`config.mk`:
```
export PLATFORM = ihp-sg13g2
export DESIGN_NAME = div_seq_ctrl_flat
export DESIGN_NICKNAME = d
export VERILOG_FILES = /design/src/rtl/div_seq_ctrl_if.sv /design/src/rtl/div_seq_ctrl.sv /design/src/flat_wrapper.sv
export SDC_FILE = /design/constraint.sdc
export NUM_CORES = 1
export LEC_CHECK = 0
export BUFFER_PORTS_ARGS = -buffer_cell sg13g2_buf_2
export CAP_MARGIN = 30
export CORE_MARGIN = 24
export CORE_UTILIZATION = 56
export DETAILED_ROUTE_END_ITERATION = 6
export HOLD_SLACK_MARGIN = 0.1
export PLACE_DENSITY_LB_ADDON = 0.08
export SLEW_MARGIN = 20
export SYNTH_ARGS = -nofsm -noshare
export SYNTH_HDL_FRONTEND = slang
export SYNTH_SLANG_ARGS = --single-unit
```
`constraint.sdc`:
```
create_clock -name clk -period 2.65 [get_ports clk]
set_input_delay 0.53 -clock clk [delete_from_list [all_inputs] [get_ports clk]]
set_output_delay 0.53 -clock clk [all_outputs]
set_load 0.03 [all_outputs]
```
`src/rtl/div_seq_ctrl_if.sv`:
```
// Handshake/result bundle between the EX stage and the DIV/DIVU sequencer.
// master: pipeline side (issues requests, consumes results)
// slave : divider side
interface div_seq_ctrl_if #(
   parameter int unsigned WIDTH = 32
);
   logic             start;
   logic             signed_op;
   logic [WIDTH-1:0] dividend;
   logic [WIDTH-1:0] divisor;
   logic             flush;
   logic             busy;
   logic             done;
   logic [WIDTH-1:0] quotient;
   logic [WIDTH-1:0] remainder;

   modport master (
      output start, signed_op, dividend, divisor, flush,
      input  busy, done, quotient, remainder
   );

   modport slave (
      input  start, signed_op, dividend, divisor, flush,
      output busy, done, quotient, remainder
   );
endinterface

```
`src/rtl/div_seq_ctrl.sv`:
```
// Sequencer for a multi-cycle radix-2 restoring divider (DIV/DIVU).
// IDLE -> PREP -> ITER (WIDTH cycles) -> FIX -> IDLE; busy stalls EX, done pulses
// for one cycle with quotient (LO) and remainder (HI) valid.
// Optional feature: define DIV_EARLY_OUT_EN to skip ITER when the divisor
// magnitude exceeds the dividend magnitude or the divisor is zero.
module div_seq_ctrl #(
   parameter int unsigned WIDTH = 32
) (
   input  logic              clk,
   input  logic              reset,
   div_seq_ctrl_if.slave     bus
);
   localparam int unsigned CW = $clog2(WIDTH);

   typedef enum logic [1:0] {IDLE, PREP, ITER, FIX} state_t;

   state_t           state_q, state_d;
   logic [WIDTH-1:0] dvd_q, dvs_q;
   logic             sgn_q;
   logic [WIDTH-1:0] quo_q, rem_q, b_q;
   logic [CW-1:0]    cnt_q;
   logic             neg_q_q, neg_r_q, dz_q;
   logic [WIDTH-1:0] q_out_q, r_out_q;

   logic             a_neg, b_neg, dvs_zero, early;
   logic [WIDTH-1:0] a_abs, b_abs;
   logic [WIDTH:0]   rem_sh;
   logic             ge;
   logic [WIDTH-1:0] quo_nx, rem_nx;
   logic             load_out;
   logic [WIDTH-1:0] fin_q_mag, fin_r_mag;
   logic             fin_dz, fin_nq, fin_nr;
   logic [WIDTH-1:0] fin_q, fin_r;

   // Magnitudes of the captured operands; -(2^(WIDTH-1)) maps to unsigned 2^(WIDTH-1).
   assign a_neg    = sgn_q & dvd_q[WIDTH-1];
   assign b_neg    = sgn_q & dvs_q[WIDTH-1];
   assign a_abs    = a_neg ? -dvd_q : dvd_q;
   assign b_abs    = b_neg ? -dvs_q : dvs_q;
   assign dvs_zero = (dvs_q == '0);

`ifdef DIV_EARLY_OUT_EN
   assign early = dvs_zero || (b_abs > a_abs);
`else
   assign early = 1'b0;
`endif

   // One restoring step: comparing the shifted remainder against the divisor is
   // the sign test of the WIDTH+1-bit difference; the kept remainder fits WIDTH bits.
   assign rem_sh = {rem_q, quo_q[WIDTH-1]};
   assign ge     = (rem_sh >= {1'b0, b_q});
   assign quo_nx = {quo_q[WIDTH-2:0], ge};
   assign rem_nx = ge ? (rem_sh[WIDTH-1:0] - b_q) : rem_sh[WIDTH-1:0];

   // Sign fix / divide-by-zero override applied to whichever magnitudes finish this cycle.
   assign fin_q = fin_dz ? '1    : (fin_nq ? -fin_q_mag : fin_q_mag);
   assign fin_r = fin_dz ? dvd_q : (fin_nr ? -fin_r_mag : fin_r_mag);

   // State register.
   always_ff @(posedge clk) begin
      if (reset) state_q <= IDLE;
      else       state_q <= state_d;
   end

   // Next state, plus selection of the result that is written on entry to FIX.
   always_comb begin
      state_d   = state_q;
      load_out  = 1'b0;
      fin_q_mag = '0;
      fin_r_mag = '0;
      fin_dz    = 1'b0;
      fin_nq    = 1'b0;
      fin_nr    = 1'b0;
      case (state_q)
         IDLE: if (bus.start && !bus.flush) state_d = PREP;
         PREP: begin
            fin_r_mag = a_abs;
            fin_dz    = dvs_zero;
            fin_nq    = a_neg ^ b_neg;
            fin_nr    = a_neg;
            if (bus.flush) state_d = IDLE;
            else if (early) begin
               state_d  = FIX;
               load_out = 1'b1;
            end else state_d = ITER;
         end
         ITER: begin
            fin_q_mag = quo_nx;
            fin_r_mag = rem_nx;
            fin_dz    = dz_q;
            fin_nq    = neg_q_q;
            fin_nr    = neg_r_q;
            if (bus.flush) state_d = IDLE;
            else if (cnt_q == '0) begin
               state_d  = FIX;
               load_out = 1'b1;
            end
         end
         FIX:     state_d = IDLE;
         default: state_d = IDLE;
      endcase
   end

   // Datapath: operand capture, magnitude prep, iteration and result registers.
   // Results are registered on entry to FIX so they are valid during the done pulse.
   always_ff @(posedge clk) begin
      if (reset) begin
         dvd_q   <= '0;
         dvs_q   <= '0;
         sgn_q   <= 1'b0;
         quo_q   <= '0;
         rem_q   <= '0;
         b_q     <= '0;
         cnt_q   <= '0;
         neg_q_q <= 1'b0;
         neg_r_q <= 1'b0;
         dz_q    <= 1'b0;
         q_out_q <= '0;
         r_out_q <= '0;
      end else begin
         case (state_q)
            IDLE: if (bus.start && !bus.flush) begin
               dvd_q <= bus.dividend;
               dvs_q <= bus.divisor;
               sgn_q <= bus.signed_op;
            end
            PREP: begin
               quo_q   <= a_abs;
               b_q     <= b_abs;
               rem_q   <= '0;
               cnt_q   <= CW'(WIDTH - 1);
               neg_q_q <= a_neg ^ b_neg;
               neg_r_q <= a_neg;
               dz_q    <= dvs_zero;
            end
            ITER: if (!bus.flush) begin
               quo_q <= quo_nx;
               rem_q <= rem_nx;
               cnt_q <= cnt_q - 1'b1;
            end
            default: ;
         endcase
         if (load_out) begin
            q_out_q <= fin_q;
            r_out_q <= fin_r;
         end
      end
   end

   assign bus.busy      = (state_q != IDLE);
   assign bus.done      = (state_q == FIX);
   assign bus.quotient  = q_out_q;
   assign bus.remainder = r_out_q;
endmodule

```
`src/flat_wrapper.sv`:
```
// flat-port wrapper written by rule: the top's interface ports become plain ports
module div_seq_ctrl_flat 
#(
   parameter int unsigned WIDTH = 32
)
  (clk, reset, bus_start, bus_signed_op, bus_dividend, bus_divisor, bus_flush, bus_busy, bus_done, bus_quotient, bus_remainder);
  div_seq_ctrl_if #(.WIDTH(WIDTH)) bus_i ();
  input  logic clk;
  input  logic reset;
  input wire logic [$bits(bus_i.start)-1:0] bus_start;
  input wire logic [$bits(bus_i.signed_op)-1:0] bus_signed_op;
  input wire logic [$bits(bus_i.dividend)-1:0] bus_dividend;
  input wire logic [$bits(bus_i.divisor)-1:0] bus_divisor;
  input wire logic [$bits(bus_i.flush)-1:0] bus_flush;
  output wire logic [$bits(bus_i.busy)-1:0] bus_busy;
  output wire logic [$bits(bus_i.done)-1:0] bus_done;
  output wire logic [$bits(bus_i.quotient)-1:0] bus_quotient;
  output wire logic [$bits(bus_i.remainder)-1:0] bus_remainder;
  assign bus_i.start = bus_start;
  assign bus_i.signed_op = bus_signed_op;
  assign bus_i.dividend = bus_dividend;
  assign bus_i.divisor = bus_divisor;
  assign bus_i.flush = bus_flush;
  assign bus_busy = bus_i.busy;
  assign bus_done = bus_i.done;
  assign bus_quotient = bus_i.quotient;
  assign bus_remainder = bus_i.remainder;
  div_seq_ctrl #(.WIDTH(WIDTH)) u_core (.clk(clk), .reset(reset), .bus(bus_i));
endmodule
```
==> flow_results.org, run 1 <==
** Worst setup path
- In this run the critical register-to-register path is launched from u_core.rem_q[27].
- Endpoint kind of the worst setup timing path :: flip-flop
- Maximum fanout encountered on the critical timing path :: 4
- The endpoint identified for the worst register-to-register timing path is u_core.bus.remainder[27].
- Register-to-register path setup slack :: -0.29 ns
- The slowest stage of the critical path belongs to the cell nor4_2.
- The worst setup path is launched from a flip-flop.
- The largest single stage delay on the critical path is 0.22 ns.
- The most numerous cell type found on the critical path is o21ai_1.
- Traced cell by cell, the critical path runs through xor2_1 -> nor4_2 -> nand3_1 -> buf_1 -> or2_1 -> or2_1 -> a21oi_2 -> buf_2 -> o21ai_1 -> mux2_1 -> and4_1 -> nand4_1 -> nor4_2 -> buf_2 -> buf_1 -> nand3_1 -> buf_4 -> o21ai_1 -> buf_2 -> o21ai_1 -> o21ai_1.
- Counting cells, the worst reg-to-reg path comes to 21.
- The critical path is of the flip-flop to flip-flop type.
- Crit path required time :: 2.81 ns
- Data on the critical path arrives at its endpoint at 3.10 ns.
- On the critical path the largest part of the delay comes from simple AND/OR/NAND/NOR gates.
- The critical path contains buffers and inverters numbering 6 combined.

** Clock tree
- Level count of the clock H-tree :: 3
- Clock slew at reported path FFs :: 0.03 ns
- In this run the clock root is driven by a buf_8.
- TritonCTS clock tree :: built
- Hold repair after CTS inserted 0 buffers.
- For the worst-skew pair, the clock arrives at the later sink with an insertion delay of 0.30 ns.
- For this design, the sink count on the clock tree is 235.
- The clock passes through at most 3 buffers.
- TritonCTS buffer count :: 39

** Global routing
- Global routing finished with a remaining overflow of 0.
- The number of antenna violations at the first check in global routing is 0.
- The number of global-route vias before repair was 18.90k.
- Entering global routing, the biggest net connects 9 pins.
- Global-route wire length before repair :: 130000 um
- GRT Total Usage :: 13.12%

** Timing
- The total count of hold-check failures in the final report is 0.
- Crit path time final :: 2.944 ns
- Final setup fails :: 29
- Setup repair after global routing could not meet its margin everywhere.
- Worst relative slew slack :: 82.21%
- Worst-case clock skew :: 0.01314 ns
- Max-fanout violation count :: 0
- The number of slew-limit violations in the final report is 0.
- At the pin with the least slew margin, the transition time is 0.4461 ns.
- The final critical path takes up 111.1% of the cycle.
- On the final layout, the worst hold slack is 0.3060 ns.
- Total negative slack for setup checks :: -4.181 ns
- Timing would allow up to 339.7 MHz.
- Post-layout worst setup margin :: -0.2937 ns

** Power
- Power density relative to cell area :: 242.4 mW/mm^2
- In this run switching power makes up 21.21% of total power.
- Share of power burned in combinational logic :: 15.9%
- Of the total power, registers draw 51.4%.
- The internal portion of the total power is 7.654 mW.
- Clock network fraction of total power :: 32.7%
- In this run the static leakage power is 1220 nW.
- VDD sags by at most 8.200 mV.
- In this run the power spent charging and discharging nets is 2.061 mW.

** Layout
- The repair_antennas step left the layout with diodes totalling 0.
- Storage element area :: 0.01153 sq mm
- Fin nets :: 3285
- The multi-input combinational cells in the finished layout cover a total of 0.01798 sq mm.
- Fraction of layout cells with a size suffix above 1 :: 13.46%
- The library cell used most frequently in the layout, excluding fill and tap cells, is buf_1.
- Leaving out fill and tap cells, the most frequent cells in the layout are buf_1 (582), nand2_1 (334), nor2_1 (261).
- After filler insertion, the fill cell instance count of the layout stands at 2861.
- Growth of design area from synthesis to finish :: 24.05%

** Route
- In this run the remaining antenna-violating nets after routing total 0.
- Summing over every cut layer, the via total after detailed routing is 19.61k.
- Aggregate routed wire length :: 87040 um
- For this block, wires on Metal2 add up to 40860 um.
- After detailed routing, the average wire length per cell comes to 27.06 um.
- In the routed design, unresolved DRC markers number 0.
- For this run, the detailed router's first-pass iteration total came to 5.
- Metal3 routed WL :: 38070 um
- In the routed layout, each cell is associated on average with a via count of 6.095.
- Total length of routed Metal4 wires :: 7574 um
- 1st-iter DRT viols :: 1598

** Die
- Total I/O pin count :: 135
- In this run the vertical extent of the chip is 288.2 um.
- The die covers 0.08306 sq mm.
- The core region is 0.05625 sq mm.
- The flow inserted 0 tap cells.
- Row Count :: 62
- Initial Utilization :: 57.44%
- Die X :: 288.2 um

** Yosys
- Fraction of the yosys area taken by sequential cells :: 35.63%
- The synthesized design spends more area on one cell type than any other, namely dfrbpq_1.
- Synth Cell Area :: 0.03231 sq mm
- In this run, synthesis produced a sequential element count of 235.
- After synthesis, the largest area contributor takes up 35.63% of total cell area.
- Top cells by area, synth :: dfrbpq_1 (36%), nand2_1 (7.6%), a21oi_1 (7.2%)
- Synth Flop Type :: dfrbpq_1
- Mean instance size in the synthesized netlist :: 13.21 sq um
- For this run, the number of Yosys warnings is 1.
- Syn Inst Count :: 2446
- Unique cell type count in the Yosys netlist :: 39

** Place
- The HPWL after detailed placement is 70040 um.
- OpenSTA, run right after detailed placement, puts the worst setup slack at -0.2622 ns.
- Port buffering added 134 buffers.
- Routability-driven placement finished with a final weighted congestion of 0.5423.

** Status
- Outcome :: finished, violations left
- The final reports fail on negative setup slack.

** Worst hold path
- The path class of the tightest hold or removal check is flip-flop to flip-flop.
- The worst hold path begins at u_core.dvs_q[5].
- Destination of the worst hold path :: u_core.dvs_q[5]
- The worst hold path was traced through 2 stages.

** Flow run
- The tool flagged a number of max-cap violations equal to 0.
## tightest hold or removal path: cells and delay by family (launching register included)
| kind | cells | cell delay (ns) |
|---|---|---|
| flops | 1 | 0.18 |
| compound gates | 1 | 0.05 |
| simple gates | 1 | 0.04 |
## power groups by stage
stage          Combinational (mW)  Sequential (mW)  Clock (mW)
2_1_floorplan               0.936             5.00           0
3_3_place_gp                 1.33             5.03           0
3_5_place_dp                 1.35             5.03           0
4_1_cts                      1.42             4.99        3.18
5_1_grt                      1.68             5.00        3.30
6_report                     1.54             5.00        3.17
## per-stage QoR
| step | cell area, sq um | instances | power, mW | utilization, % |
|---|---|---|---|---|
| 6_report | 40080 | 3217 | 9.716 | 71.25 |
| 5_1_grt | 40080 | 3217 | 9.983 | 71.25 |
| 4_1_cts | 39120 | 3171 | 9.594 | 69.55 |
| 3_5_place_dp | 36870 | 3081 | 6.386 | 65.55 |
| 3_3_place_gp | 36870 | 3081 | 6.357 | 65.55 |
| 2_1_floorplan | 34060 | 2680 | 5.935 | - |
## cell families (layout without fill, tap and decap cells)
| family | Yosys count | after routing | share of synthesized area, % |
|---|---|---|---|
| muxes | 16 | 16 | 0.8986 |
| xor gates and xnor gates | 151 | 151 | 6.784 |
| buffers and inverters | 389 | 926 | 10.46 |
| and+or+nand+nor | 1099 | 1099 | 29.27 |
| DFF | 235 | 235 | 35.63 |
| other | 1 | 235 | 0.02246 |
| AOI/OAI and AO/OA | 555 | 555 | 16.93 |
## worst max-delay path by stage
stage | startpoint | to | cells after the start
floorplan | u_core.rem_q[1] | u_core.bus.remainder[30] | 25
global placement | u_core.b_q[10] | u_core.bus.remainder[30] | 18
detailed placement | u_core.b_q[10] | u_core.bus.remainder[30] | 18
CTS | u_core.rem_q[13] | u_core.bus.remainder[27] | 17
global route | u_core.rem_q[27] | u_core.bus.remainder[27] | 21
finish | u_core.rem_q[27] | u_core.bus.remainder[27] | 21
## sequential cells by signal (all words and copies together), names as in the netlist, 5 cells and up
name	flops
u_core.rem_q	32
u_core.dvs_q	32
u_core.bus.quotient	32
u_core.quo_q	32
u_core.cnt_q	5
u_core.bus.remainder	32
u_core.dvd_q	32
u_core.b_q	32
## layer usage
metal | track usage (%) | vias to the layer above | share of wire, %
Metal1 | - | 9666 | -
Metal2 | 31.18 | 8871 | 47
Metal3 | 20.71 | 1031 | 44
Metal4 | 1.511 | 39 | 8.7
Metal5 | 0.2244 | - | 0.62
## Yosys cell counts, drive strengths merged, types with 14 or more instances
library cell	n
o21ai	188
a221oi	49
and2	44
xnor2	98
a21oi	259
inv	56
xor2	53
nor3	95
nor2b	50
buf	333
a22oi	35
nor4	39
nor2	279
and3	20
nand4	29
or2	22
a21o	24
and4	14
nand2	342
nand3	69
dfrbpq	235
nand2b	66
mux2	16
## timing repair
| item | in CTS | in global routing |
|---|---|---|
| pin swaps | 61 | 122 |
| resized for setup | 32 | 122 |
| endpoints found under the setup margin | 36 | 64 |
| setup buffers | 53 | 71 |
## area by class of cell
type                       count  share of cell area [%]
clock buffer                  42                   4.265
multi-input combinational   1821                   44.87
tie                          235                   4.256
inverter                      56                  0.7606
timing repair buffer         828                   17.08
sequential                   235                   28.77
(Power assumes the default switching activity.)
==> run 2: changes to the inputs <==
--- a/config.mk
+++ b/config.mk
@@ -5,10 +5,11 @@
 export SDC_FILE = /design/constraint.sdc
 export NUM_CORES = 1
 export LEC_CHECK = 0
+export ABC_AREA = 1
 export BUFFER_PORTS_ARGS = -buffer_cell sg13g2_buf_2
 export CAP_MARGIN = 30
 export CORE_MARGIN = 24
-export CORE_UTILIZATION = 56
+export CORE_UTILIZATION = 55
 export DETAILED_ROUTE_END_ITERATION = 6
 export HOLD_SLACK_MARGIN = 0.1
 export PLACE_DENSITY_LB_ADDON = 0.08
==> flow_results.org, run 2 <==
** Status
- The flow ran to the end, but the final reports show violations.
- Failing checks :: negative setup slack

** Yosys
- Main combinational cell family by area after synthesis :: compound AO/OA/AOI/OAI gates
- Synthesized flop and latch total :: 235
- For this run, the number of Yosys warnings is 1.
- Sorting the synthesized cells by how often they occur yields a21oi_1 (339), nand2_1 (251), dfrbpq_1 (235).
- Proportion of netlist area held by the largest area contributor :: 41.63%
- Syn Inst Count :: 2008
- Simple-gate area share of the yosys netlist :: 20.14%
- In the post-synthesis netlist, the cell with the most instances is a21oi_1.
- In the post-synthesis netlist, the biggest area contributors are dfrbpq_1 (42%), a21oi_1 (11%), o21ai_1 (7.5%).
- After synthesis, flip-flops and latches occupy 41.63% of the total area.
- Synth Cell Area :: 0.02766 sq mm
- Compound-cell area share of the yosys netlist :: 20.76%
- Mean instance size in the synthesized netlist :: 13.77 sq um
- Synth Flop Type :: dfrbpq_1
- Mux contribution to synthesized area :: 0%
- Cell accounting for the most synthesized area :: dfrbpq_1
- Of the total synthesized cell area, the portion taken by XOR and XNOR cells is 5.616%.
- The netlist uses 34 different library cells.

** Die
- Row generation in the floorplan step produced 58 rows.
- The floorplan step set the die height to 272.2 um.
- The design received a total of 0 well taps at floorplan.
- Total Die Area :: 0.07411 sq mm
- Die X :: 272.2 um
- The total area inside the core boundary comes to 0.04914 sq mm.
- Initial Utilization :: 56.27%
- In this run the count of I/O pins placed on the die edge is 135.

** Timing
- Clock skew on the completed layout was measured at 0.01397 ns.
- Measured against its own limit, the worst slew margin works out to 86.05%.
- The total count of hold-check failures in the final report was 0.
- Crit path time final :: 4.336 ns
- Static timing analysis puts the maximum clock frequency at 230.6 MHz.
- Final setup fails :: 118
- Max-fanout violation count :: 0
- The worst path uses 163.6% of the clock period.
- For the pin with the worst max-slew slack, the measured transition is 0.3497 ns.
- Total count of max-transition violations in the final report :: 0
- Setup repair after global routing could not meet its margin everywhere.
- In the post-route analysis, the smallest setup slack over all paths is -1.686 ns.

** Worst setup path
- By startpoint and endpoint, the worst setup path is classified as flip-flop to flip-flop.
- The setup check on the worst reg-to-reg path leaves a slack of -1.69 ns.
- The critical path ends at u_core.bus.remainder[22].
- In this run the worst path has a maximum fanout of 8.
- Path depth of the worst reg2reg path :: 49
- Counting stages on the worst path, the most repeated cell is nand2_2.
- Worst r2r src :: u_core.rem_q[0]
- Data on the critical path is required at its endpoint by 2.82 ns.
- Slowest Stage Delay on Critical Path :: 0.21 ns
- Endpoint kind of the worst setup timing path :: flip-flop
- Tracing the worst setup path back leads to its startpoint at u_core.rem_q[0].
- Startpoint class of the critical path :: flip-flop
- Crit path DAT :: 4.50 ns
- The worst register-to-register path ends at u_core.bus.remainder[22].
- Cell at the slowest stage of the critical path :: dfrbpq_1

** Clock tree
- The number of clock buffers added by TritonCTS is 39.
- Max Root-Sink Buffers :: 3
- CTS placed an instance of buf_8 at the clock tree root.
- At the later pin of the worst-skew pair, clock insertion delay measures 0.30 ns.
- TritonCTS clock tree :: built
- CTS saw 235 sinks.
- In this run, post-CTS hold repair placed 0 buffers.
- Clock slew at reported path FFs :: 0.03 ns
- Level count of the clock H-tree :: 3

** Layout
- Most frequent standard cell in the layout excluding fill and tap cells :: buf_1
- Relative to the synthesized area, the layout overhead comes to 36.49%.
- Commonest cells after routing, fill and taps aside :: buf_1 (679), a21oi_1 (283), tiehi (235)
- The repair_antennas step left the layout with diodes totalling 0.
- Finished Layout Cells :: 3066
- Fraction of layout cells with a size suffix above 1 :: 17.87%
- Fin nets :: 3134

** Route
- Total length of routed Metal4 wires :: 5518 um
- The first detailed-routing pass ran for 5 iterations.
- Routed signal wires occupy layers up through Metal5.
- Total via count after detailed routing :: 16.89k
- Total DRC errors in the routed layout :: 0
- 1st-iter DRT viols :: 1031
- DRT antenna net count :: 0
- Aggregate routed wire length :: 70480 um
- Dividing the detail-routed wire length by the instance count gives 22.99 um.
- Metal3 routed WL :: 29050 um
- In the final routing, the length of wire on Metal2 measures 35890 um.
- Average vias per placed instance :: 5.508

** Place
- Prior to clock tree synthesis, the placed netlist has a worst setup slack of -1.260 ns.
- At the end of routability-driven placement, the weighted congestion stood at 0.5127.
- Number of placed cells counting well taps :: 2853
- The HPWL after detailed placement is 51920 um.
- Port buffer count :: 134

** Global routing
- Pin count of the biggest net entering global routing :: 9
- The number of antenna violations at the first check in global routing is 0.
- Global-route wire length before repair :: 103400 um
- Summed over all layers, the global routing overflow is 0.
- Across every metal layer, demand over resource in global routing totals 11.71%.
- Via count of the first global-routing pass :: 15.97k

** Worst hold path
- Classification of the worst-slack hold path :: flip-flop to flip-flop
- Along the worst hold path, the cell count comes to 2.

** Power
- Summing internal, switching and leakage power gives 11.48 mW.
- Power density relative to cell area :: 304.2 mW/mm^2
- Leakage component of the power :: 962.2 nW
- Peak ir drop on the vdd network :: 9.990 mV

** Flow run
- Maxcap violations :: 0
==> run 2: cell count changes in the layout (fill, tap and decap cells not counted), sizes merged, moves of 21 or more <==
cell / previous run / this run
nor2: 279 / 217
o21ai: 188 / 229
nand2b: 66 / 43
a22oi: 35 / 4
a21oi: 259 / 340
nor4: 39 / 2
and2: 44 / 11
a21o: 24 / 3
xor2: 53 / 15
nor3: 95 / 17
nand2: 342 / 285
nor2b: 50 / 26
buf: 870 / 957
inv: 56 / 245
==> run 2: final cells by class <==
| type | instances | area [sq um] |
|---|---|---|
| Tie cell | 235 | 1706 |
| Timing Repair Buffer | 915 | 7836 |
| Clock buffer | 42 | 1709 |
| Inverter | 245 | 1453 |
| Fill cell | 2231 | 11400 |
| Multi-Input combinational cell | 1394 | 13520 |
| Sequential cell | 235 | 11520 |
==> run 2: report_power, final <==
part,internal (mW),switching (mW)
registers,5.13,0.0941
logic,1.46,1.64
clock network,2.05,1.10
total,8.65,2.83
==> run 2: stage by stage <==
stage	utilization, %	area (sq um)	hold WS, ns	setup TNS (ns)
floorplan	-	29620	0.2765	-30.73
global placement	68.39	33610	0.2917	-57.88
detailed placement	68.42	33620	0.2958	-67.46
CTS	73.71	36220	0.3064	-63.07
global route	76.81	37750	0.3239	-121.59
finish	76.81	37750	0.3042	-93.25
==> run 2: cells by family after synthesis <==
kind of cell | Yosys count
compound gates | 610
xor+xnor | 107
buf+inv | 378
flops | 235
other cells | 1
simple gates | 677
==> run 2: worst min path at each step <==
stage,from,to
CTS,u_core.bus.remainder[11],u_core.bus.remainder[11]
global placement,u_core.bus.remainder[6],u_core.bus.remainder[6]
detailed placement,u_core.bus.remainder[8],u_core.bus.remainder[8]
floorplan,u_core.cnt_q[2],u_core.cnt_q[2]
global route,u_core.bus.remainder[5],u_core.bus.remainder[5]
finish,u_core.bus.remainder[16],u_core.bus.remainder[16]
==> run 2: repair_timing <==
action                                  CTS  global route
pin swaps                                19           102
setup buffers                            98           130
endpoints found under the setup margin  105           119
gates resized for setup                  43           186
==> run 2: metal layers <==
metal | vias up | GRT usage, %
Metal1 | 8620 | -
Metal4 | 3 | 0.8528
Metal5 | - | 0
Metal3 | 732 | 18.10
Metal2 | 7531 | 29.11
==> run 2: critical path: cells and delay by family (launching register included) <==
family	cells	cell delay, ns
xor gates and xnor gates	1	0.12
and+or+nand+nor	37	2.58
DFF	1	0.21
AOI/OAI and AO/OA	5	0.66
buffers and inverters	6	0.60
==> run 3: changes to the inputs <==
--- a/config.mk
+++ b/config.mk
@@ -8,8 +8,10 @@
 export ABC_AREA = 1
 export BUFFER_PORTS_ARGS = -buffer_cell sg13g2_buf_2
 export CAP_MARGIN = 30
+export CELL_PAD_IN_SITES_DETAIL_PLACEMENT = 0
+export CELL_PAD_IN_SITES_GLOBAL_PLACEMENT = 1
 export CORE_MARGIN = 24
-export CORE_UTILIZATION = 55
+export CORE_UTILIZATION = 43
 export DETAILED_ROUTE_END_ITERATION = 6
 export HOLD_SLACK_MARGIN = 0.1
 export PLACE_DENSITY_LB_ADDON = 0.08
==> flow_results.org, run 3 (synthesized netlist as in run 2, its figures left out) <==
** Status
- Outcome :: finished, violations left
- The final reports fail on negative setup slack.

** Route
- Metal2 layer wirelength in the final routing :: 36940 um
- The detail route stage leaves a number of antenna-violating nets equal to 0.
- Aggregate routed wire length :: 70320 um
- 1st-iter DRT viols :: 748
- Total length of routed Metal4 wires :: 2237 um
- DRT Pass-1 Iters :: 5
- Metal3 routed WL :: 31130 um
- Total via count after detailed routing :: 16.26k
- Total DRC errors in the routed layout :: 0
- Dividing the detail-routed via count by the number of cells gives 5.221.
- After detailed routing, the average wire length per cell comes to 22.57 um.
- Uppermost metal layer occupied by signal nets :: Metal5

** Die
- During I/O placement, the number of pins put on the boundary was 135.
- Row Count :: 66
- The floorplan step defined a die boundary enclosing 0.09096 sq mm.
- Once the floorplan was initialized, standard cells occupied 43.74% of the core.
- The die is 301.6 um tall.
- Die X :: 301.6 um
- Well tap count :: 0
- Area of the core :: 0.06323 sq mm

** Worst setup path
- Path depth of the worst reg2reg path :: 50
- Data arrives at the worst endpoint at 4.18 ns.
- Slowest Stage Delay on Critical Path :: 0.19 ns
- Register-to-register path setup slack :: -1.37 ns
- Of all nets on the critical path, the largest fanout is 8.
- Tracing the worst setup path back leads to its startpoint at u_core.b_q[1].
- Startpoint class of the critical path :: flip-flop
- Start-to-end type of the worst setup path :: flip-flop to flip-flop
- STA classifies the critical path endpoint as a flip-flop.
- Most frequent cell on the critical path :: nand2_2
- The endpoint identified for the worst register-to-register timing path is u_core.bus.remainder[29].
- Worst r2r src :: u_core.b_q[1]
- Cell at the slowest stage of the critical path :: nor3_2
- Crit path required time :: 2.82 ns

** Timing
- The max-fanout violation count came to 0.
- Setup repair after global routing could not meet its margin everywhere.
- Total count of max-transition violations in the final report :: 0
- After layout, the worst setup slack is -1.366 ns.
- Static timing analysis puts the maximum clock frequency at 249.0 MHz.
- Final setup fails :: 98
- Slew of the pin with the lowest slew margin :: 0.3673 ns
- Final cycle utilization of the critical path :: 151.5%
- The worst pin sits at a relative slew slack of 85.35%.
- The clock arrives with 0.01147 ns of skew.
- The total count of hold-check failures in the final report is 0.
- Crit path time final :: 4.016 ns

** Clock tree
- Cell chosen for the clock root :: buf_8
- TritonCTS clock tree :: built
- In this run, post-CTS hold repair placed 0 buffers.
- TritonCTS buffer count :: 39
- Level count of the clock H-tree :: 3
- Number of sinks on the clock net :: 235
- Clock latency at the later pin of the worst-skew pair :: 0.30 ns
- After clock tree synthesis, the clock-pin slew on the worst setup and hold paths is 0.03 ns.
- Max Root-Sink Buffers :: 3

** Global routing
- The number of antenna violations at the first check in global routing is 0.
- Via count of the first global-routing pass :: 16.90k
- In the global route stage, overall resource usage came out at 10.17%.
- For this run the aggregate overflow at the end of global routing stands at 0.
- Entering global routing, the biggest net connects 9 pins.
- Global-route wire length before repair :: 109500 um

** Place
- Number of placed cells counting well taps :: 2865
- Port buffer count :: 134
- Detail Placement HPWL :: 53580 um
- At the end of routability-driven placement, the weighted congestion stood at 0.4971.
- In this run the cell area measured after placement is 0.03358 sq mm.

** Layout
- After routing the design area is 0.03820 sq mm.
- At the end of the flow, the number of nets in the layout was 3183.
- Commonest cells after routing, fill and taps aside :: buf_1 (753), a21oi_1 (255), tiehi (235)
- Relative to the synthesized area, the layout overhead comes to 38.14%.
- The repair_antennas step left the layout with diodes totalling 0.
- Cells with a size suffix above 1 make up 18.07% of the layout.
- Leaving out fill and tap cells, the most frequent cell in the layout is buf_1.
- After filler insertion, the fill cell instance count of the layout stands at 3559.
- Finished Layout Cells :: 3115

** Worst hold path
- Classification of the worst-slack hold path :: flip-flop to flip-flop
- Destination of the worst hold path :: u_core.bus.remainder[8]
- Number of cells traversed by the worst hold path :: 2
- Origin of the worst min-delay path :: u_core.bus.remainder[8]

** Power
- The analysis attributes to cell leakage a power of 1770 nW.
- The worst-case IR drop observed on VDD is 9.486 mV.
- Power density relative to cell area :: 299.8 mW/mm^2

** Flow run
- Across the run, the number of max-cap violations was 0.
## run 3: cell types whose count changed in the layout (fill, tap and decap cells not counted), moves of 2 or more
cell	previous run	this run
buf_1	679	753
a21oi_1	283	255
a21oi_2	57	85
buf_2	198	177
buf_8	30	26
nand2b_1	42	38
nand2b_2	1	5
inv_2	35	38
nor2_1	147	144
nor2_2	70	73
inv_1	204	202
## run 3: report_power, final
part	internal, mW	switching, mW
registers	5.13	0.0892
clock network	2.06	1.14
logic	1.44	1.59
## run 3: timing repair
action                     CTS  global route
pin swaps                   32           107
setup endpoints to repair  100           122
setup buffers              253            94
hold endpoints to repair     0             0
gates resized for setup     74           181
## run 3: critical path, delay by kind of cell, from the launching register on
kind / cells / cell delay, ns
AND/OR/NAND/NOR: 44 / 3.17
AO/OA/AOI/OAI: 2 / 0.20
flip-flops: 1 / 0.18
buffers and inverters: 4 / 0.33
## run 3: stage by stage
step | total power, mW | setup TNS (ns) | hold slack, ns | setup WS [ns] | utilization, %
floorplan | 6.600 | -30.73 | 0.2765 | -0.9283 | -
global placement | 7.383 | -66.26 | 0.2912 | -1.123 | 53.11
detailed placement | 7.415 | -71.30 | 0.2939 | -1.181 | 53.11
CTS | 11.16 | -70.21 | 0.3044 | -1.128 | 59.51
global route | 11.96 | -114.40 | 0.3229 | -1.707 | 60.42
finish | 11.45 | -77.00 | 0.3019 | -1.366 | 60.42
## run 3: layout make-up
type / instances / area (sq um) / share of cell area (%)
Multi-Input combinational cell: 1394 / 13720 / 35.90
Clock buffer: 42 / 1709 / 4.474
Inverter: 245 / 1430 / 3.742
Tie cell: 235 / 1706 / 4.464
Sequential cell: 235 / 11530 / 30.17
Timing Repair Buffer: 964 / 8119 / 21.25
## run 3: how the worst max path moves through the flow
stage | to | slack, ns | cells past startpoint
after global routing | u_core.bus.remainder[31] | -1.71 | 49
after detailed placement | u_core.bus.remainder[21] | -1.18 | 46
after global placement | u_core.bus.remainder[21] | -1.12 | 47
final | u_core.bus.remainder[29] | -1.37 | 50
after CTS | u_core.bus.remainder[21] | -1.13 | 47
after floorplan | u_core.bus.quotient[31] | -0.93 | 52
## run 3: per-layer routing
metal	up-vias	track usage, %
Metal4	2	0.5860
Metal1	8726	-
Metal5	-	0
Metal2	7216	24.40
Metal3	318	16.52
